[src/rtl/pmu_counter_bank.sv]
// pmu_counter_bank: bank of event counters, each fed by a programmable event select,
// with sticky wrap-around overflow flags and a maskable, registered overflow interrupt.
// Accessed through a single-cycle register port (1-cycle read latency).
// Optional feature: define PMU_SNAPSHOT_EN to add CTRL.SNAP and the SNAP_i registers.
module pmu_counter_bank #(
  parameter int unsigned DATA_WIDTH = 32,
  parameter int unsigned ADDR_WIDTH = 7,
  parameter int unsigned N_COUNTERS = 16,
  parameter int unsigned N_EVENTS   = 19,
  parameter int unsigned CNT_WIDTH  = 32
) (
  input  logic                  clk_i,
  input  logic                  rst_i,
  input  logic [N_EVENTS-1:0]   events_i,
  input  logic                  wr_en_i,
  input  logic [ADDR_WIDTH-1:0] wr_addr_i,
  input  logic [DATA_WIDTH-1:0] wr_data_i,
  input  logic                  rd_en_i,
  input  logic [ADDR_WIDTH-1:0] rd_addr_i,
  output logic [DATA_WIDTH-1:0] rd_data_o,
  output logic                  rd_valid_o,
  output logic                  int_overflow_o
);

  localparam int unsigned EvselBase = 4;
  localparam int unsigned CntBase   = 4 + N_COUNTERS;

  logic [N_EVENTS-1:0]   events_q;
  logic                  en_q;
  logic [N_COUNTERS-1:0] ovf_q, ovf_d, ovf_set, ovf_w1c, mask_q;
  logic [7:0]            evsel_q [N_COUNTERS];
  logic [CNT_WIDTH-1:0]  cnt_q   [N_COUNTERS];
  logic [CNT_WIDTH-1:0]  cnt_d   [N_COUNTERS];
  logic [DATA_WIDTH-1:0] rd_data_q, rd_val, snap_rd_val;
  logic                  rd_valid_q, int_q;
  logic [255:0]          ev_pad;
  logic                  ctrl_wr, clr;
  int unsigned           wa, ra;

  assign wa      = 32'(wr_addr_i);
  assign ra      = 32'(rd_addr_i);
  assign ctrl_wr = wr_en_i && (wa == 0);
  assign clr     = ctrl_wr && wr_data_i[1];
  assign ovf_w1c = (wr_en_i && (wa == 1)) ? wr_data_i[N_COUNTERS-1:0] : '0;

  // Zero padding makes any select >= N_EVENTS read a constant 0, so it never counts.
  assign ev_pad = 256'(events_q);

  // Per-counter next value: clear beats CPU write beats increment.
  always_comb begin
    ovf_set = '0;
    for (int unsigned i = 0; i < N_COUNTERS; i++) begin
      cnt_d[i] = cnt_q[i];
      if (clr) begin
        cnt_d[i] = '0;
      end else if (wr_en_i && (wa == CntBase + i)) begin
        cnt_d[i] = wr_data_i[CNT_WIDTH-1:0];
      end else if (en_q && ev_pad[evsel_q[i]]) begin
        cnt_d[i]   = cnt_q[i] + CNT_WIDTH'(1);
        ovf_set[i] = &cnt_q[i];
      end
    end
  end

  // Sticky overflow flags; a new wrap wins over a simultaneous write-1-to-clear.
  always_comb begin
    ovf_d = clr ? '0 : ((ovf_q & ~ovf_w1c) | ovf_set);
  end

`ifdef PMU_SNAPSHOT_EN
  localparam int unsigned SnapBase = 4 + 2 * N_COUNTERS;

  logic [CNT_WIDTH-1:0] snap_q [N_COUNTERS];
  logic                 snap_req;

  assign snap_req = ctrl_wr && wr_data_i[2];

  // Capture the post-update counter values so every snapshot comes from the same edge.
  always_ff @(posedge clk_i) begin
    for (int unsigned i = 0; i < N_COUNTERS; i++) begin
      if (rst_i) begin
        snap_q[i] <= '0;
      end else if (snap_req) begin
        snap_q[i] <= cnt_d[i];
      end
    end
  end

  // Snapshot read decode.
  always_comb begin
    snap_rd_val = '0;
    for (int unsigned i = 0; i < N_COUNTERS; i++) begin
      if (ra == SnapBase + i) snap_rd_val = DATA_WIDTH'(snap_q[i]);
    end
  end
`else
  assign snap_rd_val = '0;
`endif

  // Read decode against the pre-write state; unmapped addresses return 0.
  always_comb begin
    rd_val = snap_rd_val;
    if (ra == 0) rd_val = DATA_WIDTH'(en_q);
    if (ra == 1) rd_val = DATA_WIDTH'(ovf_q);
    if (ra == 2) rd_val = DATA_WIDTH'(mask_q);
    if (ra == 3) begin
      rd_val = DATA_WIDTH'({10'd0, 6'(CNT_WIDTH), 8'(N_EVENTS - 1), 8'(N_COUNTERS)});
    end
    for (int unsigned i = 0; i < N_COUNTERS; i++) begin
      if (ra == EvselBase + i) rd_val = DATA_WIDTH'(evsel_q[i]);
      if (ra == CntBase + i)   rd_val = DATA_WIDTH'(cnt_q[i]);
    end
  end

  // All architectural state, event pipeline and registered outputs.
  always_ff @(posedge clk_i) begin
    if (rst_i) begin
      events_q   <= '0;
      en_q       <= 1'b0;
      ovf_q      <= '0;
      mask_q     <= '0;
      rd_data_q  <= '0;
      rd_valid_q <= 1'b0;
      int_q      <= 1'b0;
      for (int unsigned i = 0; i < N_COUNTERS; i++) begin
        evsel_q[i] <= '0;
        cnt_q[i]   <= '0;
      end
    end else begin
      events_q   <= events_i;
      ovf_q      <= ovf_d;
      rd_valid_q <= rd_en_i;
      rd_data_q  <= rd_en_i ? rd_val : '0;
      int_q      <= |(ovf_q & mask_q);
      if (ctrl_wr) en_q <= wr_data_i[0];
      if (wr_en_i && (wa == 2)) mask_q <= wr_data_i[N_COUNTERS-1:0];
      for (int unsigned i = 0; i < N_COUNTERS; i++) begin
        cnt_q[i] <= cnt_d[i];
        if (wr_en_i && (wa == EvselBase + i)) evsel_q[i] <= wr_data_i[7:0];
      end
    end
  end

  assign rd_data_o      = rd_data_q;
  assign rd_valid_o     = rd_valid_q;
  assign int_overflow_o = int_q;

endmodule

[config.mk]
export PLATFORM = asap7
export DESIGN_NAME = pmu_counter_bank
export DESIGN_NICKNAME = d
export VERILOG_FILES = /design/src/rtl/pmu_counter_bank.sv
export SDC_FILE = /design/constraint.sdc
export NUM_CORES = 2
export LEC_CHECK = 0
export BUFFER_PORTS_ARGS = -buffer_cell BUFx2_ASAP7_75t_R
export CAP_MARGIN = 20
export CORE_ASPECT_RATIO = 0.5
export CORE_UTILIZATION = 45
export CORNER = WC
export CTS_BUF_LIST = BUFx16f_ASAP7_75t_R
export CTS_CLUSTER_SIZE = 40
export DETAILED_ROUTE_END_ITERATION = 12
export GPL_TIMING_DRIVEN = 0
export RECOVER_POWER = 100
export REMOVE_ABC_BUFFERS = 1
export SYNTH_ARGS = -nofsm -noshare
export SYNTH_HDL_FRONTEND = slang
export SYNTH_SLANG_ARGS = --single-unit
[constraint.sdc]
# times in ps, capacitances in fF
create_clock -name clk_i -period 1310 [get_ports clk_i]
set_input_delay 196.5 -clock clk_i [delete_from_list [all_inputs] [get_ports clk_i]]
set_output_delay 196.5 -clock clk_i [all_outputs]
set_load 5 [all_outputs]
==> metrics.txt <==
outcome complete, but fails checks; failing checks slew limit; H-tree lvl count 2; share of layout cells above drive strength 1 0.303; Worst Path Arrival 1321 ps; PostCTS Resize Cnt 0; Sequential Area 212 um^2; Synth Register Bits 726; setup_tns 0 ps; Tightest Pin Transition 325 ps; max-slew violations 44; die width 57.7 um; TritonCTS clock tree built; Reg2Reg Setup Slack 327 ps; initial DRC count 1,772; PortBufs 102; setup ws final 95.3 ps; Clock Latency Late Sink 123 ps; final wirelength 23.8 mm; period utilisation layout 0.927; CP Launch Type input pin; # DRC 0; Worst VDD drop 0.000950 V; I/O pin total 103; Inserted Diodes 0; hpwl dp 17.8 mm; fillers 7,559; Design Power 0.989 mW; area leader, netlist DFFHQNx1; gr busiest metal M2; Hold Path Class in -> reg; Final Wtd Congestion 0.640; clk_skew 17.1 ps; TritonCTS Buffers 41; post-CTS setup buffers 0; Hold Buf Count CTS 0; Final Hold Fails 0; Ys Warns 1; Layout area overhead 0.776%; area of the core 1530 um^2; GR Overflow Total 0; Tot GR Track Use 0.156; via count 58,900; Synth cell types 37; clk sink count 726; FMAX 823 MHz; largest net degree at the start of global routing 44; row cnt 102; post-layout util 0.459; # setup viols final 0; Worst EP required 1416 ps; M4 Usage GRT 0.0625; RSZ-0062 raised after global routing false; Bufs on Longest Clock Path 3; DR vias/cell 10.4; vias in the first global route 47,800; GR Util M2 0.385; Syn Area/Cell 0.123 um^2; max-cap viol count 0; die span in y 29.9 um; first-pass GRT wire length 32.4 mm; WHS 104 ps; Starting Density 0.456; area of the multi-input gates 424 um^2; largest cells by area after synthesis DFFHQNx1, BUFx2, OR3x1; M3 Resource Use GR 0.287; Relative slew margins -0.0147; Worst Setup Path Type in -> reg; Worst-path clk slew 25 ps; Mapped Area 699 um^2; Die Footprint 1720 um^2; critical path endpoint category flip-flop; Seq/Total Area, Yosys 0.303; crit path max fanout 35; post-synth top area share 0.303; Leakage 9780 nW; Post-Place Setup Slack 98.3 ps; wire length per cell 4.21 um; Power Density 1400 nW/um^2; First-pass DRT Iterations 5; Final Net Count 5,379; Min Clock Period, post-route 1215 ps; ANT nets after route 0; Syn Inst Count 5,674; Root Buffer Master BUFx16f
[report_power, final]
part	leakage (nW)	internal [mW]	switching, mW
sequential	1830	0.520	0.00602
clock	350	0.191	0.200
combinational	7610	0.0208	0.0411
[cell usage in the layout (no fill, tap or decap), drive strengths merged, types with 238 or more instances in the layout]
cell	instances
DFFHQN	726
OR3	465
INV	347
BUF	311
OA21	300
AND3	276
NAND2	270
OR4	252
OA211	245
OAI21	244
AND2	238
[area by class of cell]
| class | instances | share of cell area |
|---|---|---|
| Clock buffer | 45 | 0.0205 |
| Clock inverter | 30 | 0.00308 |
| Inverter | 317 | 0.0197 |
| Sequential cell | 726 | 0.301 |
| Timing Repair Buffer | 266 | 0.0411 |
| Tap cell | 308 | 0.0127 |
| Multi-Input combinational cell | 3958 | 0.602 |
[per-stage QoR]
stage                     instances  instance area, um^2
after global routing           5650                  704
final                          5650                  704
after CTS                      5640                  708
after global placement         5411                  666
after detailed placement       5565                  692
after floorplan                5001                  650
[worst max-delay path, cell delays in order]
cell and delay, ps:
BUFx2 136, AND4x1 193, NOR2x1 91, BUFx2 69, BUFx2 56, BUFx2 60
BUFx2 53, BUFx2 56, BUFx2 61, BUFx6f 43, BUFx6f 37, NAND2x1 109
OR4x1 66, OAI21x1 18, AO21x1 34
[kinds of logic (layout without fill, tap and decap cells)]
group	after synthesis	in the layout	share of synthesized area
AOI/OAI and AO/OA	1623	1623	0.277
buffers and inverters	990	658	0.0902
and+or+nand+nor	2144	2144	0.286
xor gates and xnor gates	191	191	0.0438
DFF	726	726	0.303
[layer usage]
layer,share of wire,vias up,wire length (um)
M7,0.00050,-,12
M6,0.00042,4,10
M5,0.031,8,743
M4,0.16,460,3700
M3,0.44,5624,10400
M2,0.37,32900,8920
M1,-,20000,-
[synthesized netlist by cell type]
| library cell | n |
|---|---|
| OA222x2 | 31 |
| OA33x2 | 17 |
| OAI22x1 | 165 |
| AOI22x1 | 17 |
| OA211x2 | 245 |
| AOI21x1 | 47 |
| AOI221x1 | 3 |
| OR4x1 | 252 |
| NAND2x1 | 270 |
| NOR2x1 | 180 |
| OA21x2 | 300 |
| AO21x1 | 227 |
| AOI211x1 | 9 |
| AO221x1 | 7 |
| AO32x1 | 70 |
| NOR3x1 | 23 |
| OR3x1 | 465 |
| AO31x2 | 4 |
| AO22x1 | 125 |
| XNOR2x2 | 50 |
| AND2x2 | 238 |
| AND5x1 | 51 |
| DFFHQNx1 | 726 |
| NAND3x1 | 13 |
| XOR2x2 | 141 |
| AND3x1 | 276 |
| BUFx3 | 2 |
| OR2x2 | 140 |
| BUFx2 | 670 |
| AND4x1 | 138 |
| OR5x1 | 98 |
| OA22x2 | 100 |
| OA221x2 | 10 |
| OAI21x1 | 244 |
| BUFx6f | 1 |
| OA31x2 | 2 |
| INVx1 | 317 |
[path summary, 6_finish.rpt]
path / cells past startpoint / start / end
worst max-delay path: 15 / wr_data_i[1] / cnt_q[0][135]$_SDFFE_PP0P_
worst min-delay path: 2 / events_i[10] / events_q[10]$_SDFF_PP0_
worst max register to register: 11 / events_q[3]$_SDFF_PP0_ / ovf_q[10]$_SDFF_PP0_
worst min register to register: 2 / evsel_q[0][21]$_SDFFCE_PN0P_ / evsel_q[0][21]$_SDFFCE_PN0P_
[flip-flops by register name (all words and copies together), names as in the netlist]
| signal | count |
|---|---|
| rd_data_o | 32 |
| mask_q | 16 |
| ovf_q | 16 |
| evsel_q | 128 |
| cnt_q | 512 |
| events_q | 19 |
| int_overflow_o | 1 |
| rd_valid_o | 1 |
| en_q | 1 |
No activity file was read; power rests on OpenSTA's default activity.
